[src/rtl/bt_pkg.sv]
// Shared definitions for the Bluetooth AT-command path (encoder and UART
// transmitter).
//   ASCII_CR   : command terminator byte
//   CMD_BYTES  : bytes in one command buffer
//   CMD_WIDTH  : command buffer width in bits
//   tx_state_t : UART transmitter FSM states
package bt_pkg;

  localparam logic [7:0] ASCII_CR  = 8'h0D;
  localparam int         CMD_BYTES = 18;
  localparam int         CMD_WIDTH = CMD_BYTES * 8;

  typedef enum logic [2:0] {
    IDLE      = 3'd0,
    START_BIT = 3'd1,
    DATA      = 3'd2,
    STOP      = 3'd3,
    FINISH    = 3'd4
  } tx_state_t;

endpackage

[src/rtl/uart_tx_byte.sv]
// 8N1 UART byte serializer with a valid/ready byte interface.
//   clk, reset : clock, asynchronous active-high reset
//   valid      : a byte is offered on data
//   data       : byte to send, LSB first
//   ready      : byte slot free this cycle (idle, or last cycle of a stop bit)
//   idle       : FSM is in IDLE
//   tx         : serial line, idle high
//   busy       : a frame sequence is in progress
//   done       : one-cycle pulse after the final stop bit
//
// state     | meaning
// ----------+------------------------------------------------------------
// IDLE      | line high, waiting for valid
// START_BIT | line low for one bit time
// DATA      | eight data bits, LSB first
// STOP      | line high for one bit time; chain next byte or finish
// FINISH    | one cycle, done pulse
module uart_tx_byte
  import bt_pkg::*;
#(
  parameter int CLKS_PER_BIT = 434
) (
  input  logic       clk,
  input  logic       reset,
  input  logic       valid,
  input  logic [7:0] data,
  output logic       ready,
  output logic       idle,
  output logic       tx,
  output logic       busy,
  output logic       done
);

  localparam int BAUD_W = (CLKS_PER_BIT > 1) ? $clog2(CLKS_PER_BIT) : 1;
  localparam logic [BAUD_W-1:0] BAUD_LAST = BAUD_W'(CLKS_PER_BIT - 1);

  tx_state_t         state, state_n;
  logic [BAUD_W-1:0] baud_cnt, baud_n;
  logic [2:0]        bit_cnt, bit_n;
  logic [7:0]        shreg, sh_n;
  logic              tx_n;
  logic              baud_end;

  always_ff @(posedge clk or posedge reset) begin
    if (reset) begin
      state    <= IDLE;
      baud_cnt <= '0;
      bit_cnt  <= '0;
      shreg    <= '0;
      tx       <= 1'b1;
    end else begin
      state    <= state_n;
      baud_cnt <= baud_n;
      bit_cnt  <= bit_n;
      shreg    <= sh_n;
      tx       <= tx_n;
    end
  end

  always_comb begin
    baud_end = (baud_cnt == BAUD_LAST);
    state_n  = state;
    baud_n   = baud_end ? '0 : baud_cnt + 1'b1;
    bit_n    = bit_cnt;
    sh_n     = shreg;
    tx_n     = tx;
    ready    = 1'b0;
    case (state)
      IDLE: begin
        ready  = 1'b1;
        baud_n = '0;
        tx_n   = 1'b1;
        if (valid) begin
          state_n = START_BIT;
          sh_n    = data;
          tx_n    = 1'b0;
        end
      end
      START_BIT: begin
        if (baud_end) begin
          state_n = DATA;
          bit_n   = '0;
          tx_n    = shreg[0];
        end
      end
      DATA: begin
        if (baud_end) begin
          if (bit_cnt == 3'd7) begin
            state_n = STOP;
            tx_n    = 1'b1;
          end else begin
            bit_n = bit_cnt + 3'd1;
            sh_n  = shreg >> 1;
            tx_n  = shreg[1];
          end
        end
      end
      STOP: begin
        if (baud_end) begin
          // Next byte's start bit begins on the edge that ends this stop bit.
          ready = 1'b1;
          if (valid) begin
            state_n = START_BIT;
            sh_n    = data;
            tx_n    = 1'b0;
          end else begin
            state_n = FINISH;
            tx_n    = 1'b1;
          end
        end
      end
      FINISH: begin
        state_n = IDLE;
        baud_n  = '0;
        tx_n    = 1'b1;
      end
      default: begin
        state_n = IDLE;
        baud_n  = '0;
        tx_n    = 1'b1;
      end
    endcase
  end

  assign idle = (state == IDLE);
  assign busy = (state == START_BIT) || (state == DATA) || (state == STOP);
  assign done = (state == FINISH);

endmodule

[src/rtl/at_cmd_uart_tx.sv]
// Sends a 144-bit AT-command buffer as consecutive 8N1 frames, byte 0 first,
// stopping after the first carriage return or after all 18 bytes.
//   clk, reset : clock, asynchronous active-high reset
//   cmd_data   : command buffer, byte k at [8k+7:8k], sampled on accept
//   start      : transmit request, level-sampled while idle
//   tx         : UART serial output, idle high
//   busy       : transfer in progress
//   done       : one-cycle completion pulse
//   byte_count : bytes fully sent in the current/last transfer
module at_cmd_uart_tx
  import bt_pkg::*;
#(
  parameter int CLKS_PER_BIT = 434
) (
  input  logic                 clk,
  input  logic                 reset,
  input  logic [CMD_WIDTH-1:0] cmd_data,
  input  logic                 start,
  output logic                 tx,
  output logic                 busy,
  output logic                 done,
  output logic [4:0]           byte_count
);

  localparam logic [4:0] LAST_IDX = 5'(CMD_BYTES - 1);
  localparam logic [4:0] FULL_CNT = 5'(CMD_BYTES);

  logic [CMD_WIDTH-1:0] shift_buf;
  logic                 byte_valid, byte_ready, byte_idle;
  logic [7:0]           byte_data;
  logic                 last_byte, byte_end, accept;

  always_comb begin
    // shift_buf[7:0] is the byte currently on the line.
    last_byte  = (shift_buf[7:0] == ASCII_CR) || (byte_count >= LAST_IDX);
    accept     = byte_idle && start;
    byte_end   = byte_ready && !byte_idle;
    byte_valid = byte_idle ? start : !last_byte;
    byte_data  = byte_idle ? cmd_data[7:0] : shift_buf[15:8];
  end

  always_ff @(posedge clk or posedge reset) begin
    if (reset) begin
      shift_buf  <= '0;
      byte_count <= '0;
    end else if (accept) begin
      shift_buf  <= cmd_data;
      byte_count <= '0;
    end else if (byte_end) begin
      if (byte_count != FULL_CNT) byte_count <= byte_count + 5'd1;
      if (!last_byte) shift_buf <= shift_buf >> 8;
    end
  end

  uart_tx_byte #(
    .CLKS_PER_BIT(CLKS_PER_BIT)
  ) u_byte (
    .clk   (clk),
    .reset (reset),
    .valid (byte_valid),
    .data  (byte_data),
    .ready (byte_ready),
    .idle  (byte_idle),
    .tx    (tx),
    .busy  (busy),
    .done  (done)
  );

endmodule

[config.mk]
export PLATFORM = ihp-sg13g2
export DESIGN_NAME = at_cmd_uart_tx
export DESIGN_NICKNAME = d
export VERILOG_FILES = /design/src/rtl/bt_pkg.sv /design/src/rtl/uart_tx_byte.sv /design/src/rtl/at_cmd_uart_tx.sv
export SDC_FILE = /design/constraint.sdc
export NUM_CORES = 1
export LEC_CHECK = 0
export BUFFER_PORTS_ARGS = -buffer_cell sg13g2_buf_1
export CAP_MARGIN = 10
export CORE_ASPECT_RATIO = 0.9
export CORE_MARGIN = 20
export CORE_UTILIZATION = 40
export DETAILED_ROUTE_END_ITERATION = 8
export GPL_TIMING_DRIVEN = 0
export PLACE_DENSITY = 0.71
export SKIP_CTS_REPAIR_TIMING = 1
export SYNTH_ARGS = -nofsm -noshare
export SYNTH_HDL_FRONTEND = slang
export SYNTH_SLANG_ARGS = --single-unit
[constraint.sdc]
create_clock -name clk -period 3.1 [get_ports clk]
set_input_delay 0 -clock clk [delete_from_list [all_inputs] [get_ports clk]]
set_output_delay 0 -clock clk [all_outputs]
set_load 0.02 [all_outputs]
Yosys cells after proc, flatten, opt, wreduce, memory -nomap -nowiden --
Index checks and enable logic that the tools add are counted.
Storage, ports and cells: register bits 173, latch bits 0, bits in writable memories 0, ROM bits 0, bits of input ports 147, output and inout port bits 8, word-level logic and storage cells 79, memories 0
Operators by class: add/subtract/negate cells 3, $mul 0, div/mod/pow operators 0, magnitude comparators 1, eq/ne operators 15, shift operators 0, mux-type cells 34, bitwise gates (word level) 0, reductions and logical operators 19
Operators by type and width (count):
- 144-bit 2-to-1 mux | 3
- 8-bit 2-to-1 mux | 5
- 3-bit 2-to-1 mux | 9
- 8-bit one-hot mux with 3 select lines | 1
- 9-bit 2-to-1 mux | 2
- 5-bit 2-to-1 mux | 3
- 3-bit one-hot mux with 4 select lines | 1
- 2-bit by 1-bit inequality test with 1-bit output, second input constant | 5
- 9-bit by 1-bit adder with 9-bit output, second input constant | 1
- 9-bit equality test, second input constant | 1
- 8-bit by 4-bit equality test with 1-bit output, second input constant | 1
- 4-bit AND reduction | 2
- 1-bit 2-to-1 mux | 7
- 3-bit by 2-bit equality test with 1-bit output, second input constant | 2
- 3-bit equality test, second input constant | 2
- 3-bit one-hot mux with 2 select lines | 1
- 2-bit nonzero test | 3
- 5-bit by 1-bit adder with 5-bit output, second input constant | 1
- 5-bit greater-or-equal comparator, second input constant | 1
- 5-bit inequality test, second input constant | 1
- 5-bit AND reduction | 1
- 2-bit inequality test, second input constant | 2
- 1-bit one-hot mux with 4 select lines | 1
- 2-bit AND reduction | 2
- 10 further kinds | 14

Depth between registers and ports, before layout --
Gate-level depths: netlist of the first run.
word-level depth 7, mapped depth 9, gate-level depth less buffers 6

By module --
A second synthesis of the first run with hierarchy kept.
Second synthesis, totals: cells, all modules 956, area, all modules 15482.5 um^2
Modules (own cells, without submodules):
- at_cmd_uart_tx | instances 1, cells an instance 827, area each 13187.4 um^2, sequential area each 7299.3 um^2
- uart_tx_byte | instances 1, cells an instance 129, area each 2295.2 um^2, sequential area each 1175.7 um^2

Least setup slack after synthesis of the first run --
OpenSTA, ideal clock, no wires.
kind register to register, start register u_byte.baud_cnt[7], end register shift_buf[0], setup time 0.119 ns, arrival 1.148 ns, data required time 2.981 ns, slack 1.833 ns, cell stages (with the launch flop) 9, buffers on the path 3, period minus slack after synthesis 1.267 ns, path through dfrbpq_1 nand2_1 or4_1 buf_1 nor4_2 buf_8 buf_8 nand3_1 nand3_1
Between the ends: cells in the longest elaborated chain, start to end 6
Ends and longest elaborated chain:
- from (decl) | RTL line uart_tx_byte.sv:38 | logic [BAUD_W-1:0] baud_cnt, baud_n;
- from (signal assigned) | RTL line uart_tx_byte.sv:53 | baud_cnt <= baud_n;
- 9-bit equality test | RTL line uart_tx_byte.sv:61 | baud_end = (baud_cnt == BAUD_LAST);
- 1-bit 2-to-1 mux | RTL line uart_tx_byte.sv:99 | if (baud_end) begin
- 1-bit one-hot mux with 2 select lines | RTL line uart_tx_byte.sv:68 | case (state)
- 1-bit logical AND | RTL line at_cmd_uart_tx.sv:37 | byte_end = byte_ready && !byte_idle;
- 2-bit nonzero test (no source line)
- 2-bit AND reduction (no source line)
- to (signal assigned) | RTL line at_cmd_uart_tx.sv:47 | shift_buf <= cmd_data;
- to (signal assigned) | RTL line at_cmd_uart_tx.sv:51 | if (!last_byte) shift_buf <= shift_buf >> 8;
- to (decl) | RTL line at_cmd_uart_tx.sv:28 | logic [CMD_WIDTH-1:0] shift_buf;
Every way passes these cells. A chain may end at the register's enable or synchronous reset.

Final worst setup path of the first run --
start register u_byte.state[1], end register shift_buf[115]
Between the ends: cells in the longest elaborated chain, start to end 5, elaborated cells on any way between the ends 10, classes of those cells eq/ne: 2; mux: 2; reduce/logical: 6
Ends and longest elaborated chain:
- from (decl) | RTL line uart_tx_byte.sv:37 | tx_state_t state, state_n;
- from (signal assigned) | RTL line uart_tx_byte.sv:52 | state <= state_n;
- 3-bit by 2-bit equality test with 1-bit output / 3-bit zero test (equally long branches) | RTL line uart_tx_byte.sv:68, uart_tx_byte.sv:125
- 1-bit one-hot mux with 2 select lines / 1-bit zero test (equally long branches) | RTL line uart_tx_byte.sv:68, at_cmd_uart_tx.sv:37
- 1-bit logical AND | RTL line at_cmd_uart_tx.sv:37
- 2-bit nonzero test (no source line)
- 2-bit AND reduction (no source line)
Several ways; a longest one is shown, not always the timed one.

==> reports/qor.yml, run 1 <==
final_core_util: 0.5681
synthesis.nets: 987
cp_max_fo: 8
reg2reg_depth: 11
grt_pass1_vias: 7502
cts_htree_levels: 5
final_cell_mix: "buf_1 (262), dfrbpq_1 (173), inv_1 (158), dlygate4sd3_1 (144), o21ai_1 (139)"
seq_area_sq_um: 8475
design_area_sq_um: 20440
relSlewSlack: 0.8254
status: "complete, but fails checks"
period_share: 0.7672
io_pins: 155
ys_ff_latch: 173
ant_nets: 0
yosysWarnings: 1
critPathRequiredTime_ns: 3.34
rr_startpoint: "u_byte.state[1]"
syn2layout_area_growth_pct: 38.11
pre_cts_ws_ns: 0.7181
netlist_area_sq_um: 14800
path_cells: "buf_8 > buf_1 > nand3b_1 > nor4_2 > nand4_1 > nand2_2 > buf_8 > buf_1 > buf_8 > buf_1 > o21ai_1"
root_buffer: "buf_8"
worstSetupStartpointType: "register"
drive_gt1_frac: 0.07098
die-area_sq_um: 54020
startpoint: "u_byte.state[1]"
chipHeight_um: 222.5
cp-end-kind: "register"
grt_pass1_wl_um: 54780
num-fill-cells: 1838
critical_path_arrival_ns: 2.61
multi_input_comb_area_sq_um: 4618
clockBufferDepth: 3
rsz0062_at_grt: "no"
post_drt_wl_per_cell_um: 31.77
setup_viol: 0
taps: 0
syn-mean-instance-area_sq_um: 17.62
ys.flop_type: "dfrbpq_1"
hold_viol: 0
power.density_nw_per_um2: 278.2
drt_iter0_markers: 528
cpMaxStageDelayCell: "buf_1"
r2r_slack_ns: 0.72
grtUsageTotal: 0.09022
clock.fmax_ghz: 0.4205
finClkSkew_ns: 0.007118
vias: 8047
max_slew.worst_pin.slew_ns: 0.4378
cts_tree: "done"
slew_violations: 0
dpl_cell_area_sq_um: 16520
grt_max_degree: 17
cap_violations: 0
drv_fanout: 1
irDropWorstVdd_v: 0.006750
via_per_inst: 6.277
finalCriticalPeriod_ns: 2.378
n_antenna_cell: 0
yosysUniqueCellTypes: 31
postSynthCellCount: 840
rr_endpoint: "shift_buf[115]"
ys_seq_area_frac: 0.5727
crit_type: "register to register"
violations: "fanout limit"
wl_um: 40730
overflow: 0
mostFrequentLayoutCell: "buf_1"
coreArea_sq_um: 35990
fp-row-count: 47
crit_path_end: "shift_buf[115]"
fin_ws_ns: 0.7217
die_w_um: 242.8
cpPeakStageDelay_ns: 0.31
path_clk_slew_ns: 0.03
power_leakage_nw: 1149
clock_latency_ns: 0.38
hold_class: "input port to asynchronous set/reset pin"
drc: 0
floorplan.initialDensity: 0.4114
antenna_found_initial: 0
dr.pass1.iters: 4
numCtsBuffers: 49
gp_congestion: 0.5615
final_nets: 1418
portBuffers: 154
hpwl_um: 28720
fin_tns_setup_ns: 0
cts.sinks: 173
-- how the worst min path moves through the flow --
stage	to	slack, ns
floorplan	shift_buf[1]	0.11
global placement	shift_buf[139]	0.17
detailed placement	shift_buf[143]	0.17
CTS	shift_buf[143]	-0.23
global route	u_byte.baud_cnt[8]	0.05
finish	u_byte.baud_cnt[8]	0.03
-- cells by family after synthesis --
group / Yosys count / synth area share
flops: 173 / 0.5727
xor+xnor: 13 / 0.01275
mux: 12 / 0.01471
compound gates: 281 / 0.1906
buf+inv: 208 / 0.1156
simple gates: 153 / 0.09367
-- critical path, delay by kind of cell, from the launching register on --
kind / cells / cell delay (ns)
buffers and inverters: 6 / 1.05
DFF: 1 / 0.18
and+or+nand+nor: 4 / 0.89
AOI/OAI and AO/OA: 1 / 0.12
-- power breakdown --
| group | internal [W] | switching (W) |
|---|---|---|
| logic | 0.000164 | 0.000113 |
| registers | 0.00307 | 0.0000356 |
| clock network | 0.00154 | 0.000763 |
-- through the flow --
stage	hold slack [ns]	instances	power, W
after floorplan	0.1072	840	0.003195
after global placement	0.1739	994	0.003279
after detailed placement	0.1723	1076	0.003278
after CTS	-0.2285	1138	0.005570
after global routing	0.04760	1282	0.005826
final	0.03153	1282	0.005687
-- final cells by class --
class,instances,share of cell area
buffer,62,0.04482
clock buffer,49,0.07357
clock inverter,13,0.003461
inverter,146,0.03896
multi-input combinational,459,0.2259
sequential,173,0.4145
timing repair buffer,380,0.1988
-- flip-flops by register name (all words and copies together) (netlist names) --
signal           flops
u_byte.baud_cnt      9
u_byte.bit_cnt       3
byte_count           5
u_byte.shreg         8
shift_buf          144
u_byte.tx            1
u_byte.state         3
-- synthesized netlist by cell type, types with 7 or more instances --
cell type,instances,area [sq um]
dfrbpq_1,173,8475
inv_1,146,794.7
o21ai_1,139,1261
a22oi_1,123,1334
nand3_1,45,408.2
nor2_1,34,246.8
buf_1,26,188.7
buf_8,25,589.7
nand2_1,25,181.4
mux2_1,12,217.7
a21oi_1,9,81.65
a221oi_1,9,130.6
nand4_1,9,97.98
nor3_1,8,72.58
and2_1,7,63.50
buf_4,7,101.6
xor2_1,7,101.6
-- layer usage --
layer,part of all wire,GRT usage,routed length [um]
Metal5,0.00029,0,12
Metal4,0.066,0.002287,2706
Metal3,0.42,0.1433,17130
Metal2,0.51,0.2245,20890
Note: power is estimated with default switching activity, not from simulation.
==> run 2: changes to the inputs <==
Settings changed: ABC_AREA from default to 1, PLACE_DENSITY 0.71 to 0.68.
Clock period 3.1 ns to 2.4 ns, I/O delays scaled along.
==> run 2 against run 1 <==
  * Largest power group unchanged
  * Die area increased by 0.98%
  * Global-route usage shrank 0.65 points
  * The run still ends with fanout limit unresolved
  * Worst setup slack worse by 0.44 ns
  * Non-clock buffer count decreased by 4
  * Wire length shrank 4.8%
  * Design area increased by 1.0%
  * Worst hold slack gained 0.15 ns
==> reports/qor.yml, run 2 <==
io_pins: 155
coreArea_sq_um: 36160
cp-end-kind: "register"
critPathRequiredTime_ns: 2.65
ys.flop_type: "dfrbpq_1"
ys_seq_area_frac: 0.5659
irDropWorstVdd_v: 0.01712
cp_max_fo: 8
top_register: "shift_buf"
hold_class: "input port to register"
antenna_found_initial: 0
post_drt_wl_per_cell_um: 28.16
grt_pass1_vias: 7650
taps: 0
root_buffer: "buf_8"
vias: 8009
period_share: 0.8844
postSynthCellCount: 932
ant_nets: 0
yosys-top-cells-count: "nand2_1 (363), dfrbpq_1 (173), a22oi_1 (76)"
grtUsagemetal4: 0.0007840
cts.sinks: 173
metal2_usage: 0.1894
rsz0062_at_grt: "no"
violations: "fanout limit"
floorplan.initialDensity: 0.4143
yosysUniqueCellTypes: 28
syn-mean-instance-area_sq_um: 16.07
portBuffers: 154
numCtsBuffers: 49
worstSetupStartpointType: "register"
rr_startpoint: "u_byte.state[0]"
via_per_inst: 5.816
hpwl_um: 27310
max_slew.worst_pin.slew_ns: 0.2589
grt_max_degree: 17
crit_path_end: "shift_buf[20]"
finalCriticalPeriod_ns: 2.123
dr.pass1.iters: 4
final_nets: 1513
n_antenna_cell: 0
grtUsageTotal: 0.08377
yosysWarnings: 1
num-fill-cells: 1938
grt_pass1_wl_um: 52480
path_clk_slew_ns: 0.03
syn2layout_area_growth_pct: 37.89
critical_path_arrival_ns: 2.37
post-place-cells: 1170
largestRegisters: "shift_buf (144), u_byte.baud_cnt (9), u_byte.shreg (8)"
drc: 0
design_area_sq_um: 20660
synth_largest_area_cell: "dfrbpq_1"
post-synth-top-count-cell: "nand2_1"
power.density_nw_per_um2: 552.7
drt_iter0_markers: 405
overflow: 0
hp-start: "cmd_data[132]"
netlist_area_sq_um: 14980
grt_busiest_layer: "Metal2"
final_cell_mix: "nand2_1 (363), buf_1 (246), dfrbpq_1 (173), dlygate4sd3_1 (145), a22oi_1 (76)"
crit_type: "register to register"
gp_congestion: 0.5293
rr_endpoint: "shift_buf[20]"
relSlewSlack: 0.8968
grt_util_metal3: 0.1481
power_leakage_nw: 1130
power_w: 0.01142
hold_viol: 0
min_path_cells: 4
r2r_slack_ns: 0.28
synthTopCellsByArea: "dfrbpq_1 (57%), nand2_1 (18%), a22oi_1 (5.5%), nand3_1 (4.3%), buf_8 (2.4%)"
mostFrequentLayoutCell: "nand2_1"
dpl_cell_area_sq_um: 16710
cts_tree: "done"
cap_violations: 0
setup_viol: 0
finClkSkew_ns: 0.006322
die-area_sq_um: 54550
fin_tns_setup_ns: 0
chipHeight_um: 223.6
drive_gt1_frac: 0.09078
netlist.area_leader.share: 0.5659
slew_violations: 0
largest_register_ffs: 144
reg2reg_depth: 16
fp-row-count: 47
startpoint: "u_byte.state[0]"
cts_htree_levels: 5
clock_latency_ns: 0.37
clock.fmax_ghz: 0.4711
drv_fanout: 1
status: "complete, but fails checks"
die_w_um: 244.0
ys_ff_latch: 173
final_cells: 1377
synthesis.nets: 1079
clockBufferDepth: 3
wl_um: 38780
[run 2: cell types whose count changed after synthesis, moves of 20 or more]
| cell | before | now |
|---|---|---|
| nand2_1 | 25 | 363 |
| o21ai_1 | 139 | 29 |
| inv_1 | 146 | 41 |
| a22oi_1 | 123 | 76 |
| nand3_1 | 45 | 71 |
| nand2_2 | 1 | 21 |
[run 2: worst max-delay path, stage by stage (launching register included)]
cell	delay, ns
dfrbpq_1	0.17
buf_2	0.10
nor2_1	0.06
nand2_1	0.05
buf_4	0.10
buf_1	0.19
nor2_2	0.08
buf_8	0.09
buf_2	0.15
nor2_1	0.09
buf_4	0.13
buf_16	0.08
buf_2	0.21
buf_8	0.14
buf_1	0.23
nand2_1	0.10
nand3_1	0.05
[run 2: per-stage QoR]
stage / hold WS (ns) / worst slack (ns) / utilization
detailed placement: 0.1735 / 0.03263 / 0.4621
finish: 0.1837 / 0.2774 / 0.5713
floorplan: 0.1101 / 0.6960 / -
global placement: 0.1706 / -0.02048 / 0.4453
CTS: -0.2251 / -0.004714 / 0.5057
global route: 0.1689 / 0.1025 / 0.5713
[run 2: routing by layer]
layer | wire length, um | vias to the layer above
Metal4 | 1811 | 4
Metal5 | 17 | -
Metal2 | 19570 | 3675
Metal3 | 17380 | 236
Metal1 | - | 4094
[run 2: area by class of cell]
| class | instances | area, sq um | area share |
|---|---|---|---|
| repair buffers | 383 | 4099 | 0.1984 |
| clock inverters | 13 | 70.76 | 0.003426 |
| multi-input cells | 661 | 5492 | 0.2659 |
| inverters | 43 | 246.8 | 0.01195 |
| flip-flops and latches | 173 | 8475 | 0.4103 |
| plain buffers | 55 | 767.5 | 0.03716 |
| clock buffers | 49 | 1504 | 0.07282 |
[run 2: power breakdown]
part | internal (W) | switching [W]
Clock | 0.00199 | 0.000975
Combinational | 0.00107 | 0.00125
Sequential | 0.00567 | 0.000457
Total | 0.00874 | 0.00268
[run 2: logic make-up (layout without fill, tap and decap cells)]
kind of cell    count (synthesis)  after routing  share of synthesized area
simple gates                  532            532                     0.2780
flops                         173            173                     0.5659
compound gates                126            126                    0.08534
buf+inv                        98            543                    0.06760
xor+xnor                        2              2                   0.001938
mux                             1              1                   0.001211
[run 2: worst min-delay path by stage]
stage	to	slack, ns
floorplan	shift_buf[141]	0.11
global placement	shift_buf[136]	0.17
detailed placement	shift_buf[136]	0.17
CTS	shift_buf[138]	-0.23
global route	shift_buf[143]	0.17
finish	shift_buf[132]	0.18
==> run 3: changes to the inputs <==
Settings changed: RECOVER_POWER from default to 25, SLEW_MARGIN from default to 20.
==> run 3 against run 2 <==
  * The run still ends with fanout limit unresolved
  * Global-route usage unchanged
  * Final cell count unchanged
  * Worst hold slack about the same
  * Sequential share of layout area about the same
  * Count of clock-buffer cells in the layout unchanged
  * Critical path depth unchanged
  * Utilization about the same
  * Wire length about the same
  * Sequential power about the same
  * Via count unchanged
==> reports/qor.yml, run 3 (synthesis gave the netlist of run 2 again) <==
status: "complete, but fails checks"
violations: "fanout limit"
die-area_sq_um: 54550
mostFrequentLayoutCell: "nand2_1"
grtUsageTotal: 0.08377
drive_gt1_frac: 0.09005
cts_htree_levels: 5
rsz0062_at_grt: "no"
chipHeight_um: 223.6
period_share: 0.8846
final_cell_mix: "nand2_1 (363), buf_1 (246), dfrbpq_1 (173), dlygate4sd3_1 (145), a22oi_1 (76)"
setup_viol: 0
cp-end-kind: "register"
hold_end: "shift_buf[132]"
numCtsBuffers: 49
power.density_nw_per_um2: 552.7
syn2layout_area_growth_pct: 37.88
antenna_found_initial: 0
critical_path_arrival_ns: 2.37
power_leakage_nw: 1130
gp_congestion: 0.5293
wl_metal4_um: 1735
final_nets: 1513
grt_pass1_wl_um: 52480
via_per_inst: 5.816
hold_class: "input port to register"
dr.pass1.iters: 5
floorplan.initialDensity: 0.4143
path_clk_slew_ns: 0.03
fp-row-count: 47
relSlewSlack: 0.8968
finalCriticalPeriod_ns: 2.123
slew_violations: 0
overflow: 0
ant_nets: 0
max_slew.worst_pin.slew_ns: 0.2589
grt_max_degree: 17
cp_max_fo: 8
routed-wl-metal3_um: 17370
io_pins: 155
critPathRequiredTime_ns: 2.65
crit_type: "register to register"
worstSetupStartpointType: "register"
wl_metal2_um: 19650
root_buffer: "buf_8"
irDropWorstVdd_v: 0.01712
cap_violations: 0
n_antenna_cell: 0
wl_um: 38770
clock_latency_ns: 0.37
r2r_slack_ns: 0.28
hpwl_um: 27310
clockBufferDepth: 3
hold_viol: 0
cts.sinks: 173
taps: 0
cts_tree: "done"
top_register: "shift_buf"
design_area_sq_um: 20650
hold-worst-slack_ns: 0.1837
largestRegisters: "shift_buf (144), u_byte.baud_cnt (9), u_byte.shreg (8)"
dpl_cell_area_sq_um: 16710
rr_endpoint: "shift_buf[20]"
reg2reg_depth: 16
die_w_um: 244.0
rr_startpoint: "u_byte.state[0]"
drt_iter0_markers: 411
largest_register_ffs: 144
clock.fmax_ghz: 0.4710
portBuffers: 154
min_path_cells: 4
vias: 8009
finClkSkew_ns: 0.006322
post_drt_wl_per_cell_um: 28.16
top_layer_used: "Metal5"
drv_fanout: 1
hp-start: "cmd_data[132]"
grt_pass1_vias: 7650
drc: 0
coreArea_sq_um: 36160
==> run 3: worst max path at each step <==
stage	from	end	slack (ns)
2_1_floorplan	reset	byte_count[0]	0.70
3_3_place_gp	reset	u_byte.baud_cnt[2]	-0.02
3_5_place_dp	u_byte.state[0]	shift_buf[20]	0.03
4_1_cts	u_byte.state[0]	shift_buf[20]	-0.005
5_1_grt	u_byte.state[0]	shift_buf[20]	0.10
6_report	u_byte.state[0]	shift_buf[20]	0.28
==> run 3: per-stage QoR <==
| stage | util | setup TNS, ns | worst slack [ns] | instances | power [W] |
|---|---|---|---|---|---|
| 6_report | 0.5712 | 0 | 0.2768 | 1377 | 0.01142 |
| 5_1_grt | 0.5712 | 0 | 0.1025 | 1377 | 0.01192 |
| 4_1_cts | 0.5057 | -0.005585 | -0.004714 | 1232 | 0.01125 |
| 3_5_place_dp | 0.4621 | 0 | 0.03263 | 1170 | 0.008275 |
| 3_3_place_gp | 0.4453 | -0.3838 | -0.02048 | 1086 | 0.008124 |
| 2_1_floorplan | - | 0 | 0.6960 | 932 | 0.007570 |
==> run 3: worst max-delay path: stages (launching register included) <==
cell	delay, ns
dfrbpq_1	0.17
buf_2	0.10
nor2_1	0.06
nand2_1	0.05
buf_4	0.10
buf_1	0.19
nor2_2	0.08
buf_8	0.09
buf_2	0.15
nor2_1	0.09
buf_4	0.13
buf_16	0.08
buf_2	0.21
buf_8	0.14
buf_1	0.23
nand2_1	0.10
nand3_1	0.05
==> run 3: power breakdown <==
group,switching (W),internal (W)
Combinational,0.00125,0.00107
Sequential,0.000457,0.00567
Clock,0.000975,0.00199
Total,0.00268,0.00874
==> run 3: cell type report <==
| cell class | instances | area, sq um |
|---|---|---|
| clock buffer | 49 | 1504 |
| sequential | 173 | 8475 |
| clock inverter | 13 | 70.76 |
| buffer | 55 | 767.5 |
| timing repair buffer | 383 | 4099 |
| fill | 1939 | 15500 |
| inverter | 43 | 244.9 |
| multi-input combinational | 661 | 5492 |
==> run 3: metal layers <==
| metal | up-vias | GRT usage |
|---|---|---|
| Metal2 | 3675 | 0.1894 |
| Metal1 | 4094 | - |
| Metal4 | 4 | 0.0007840 |
| Metal5 | - | 0 |
| Metal3 | 236 | 0.1481 |
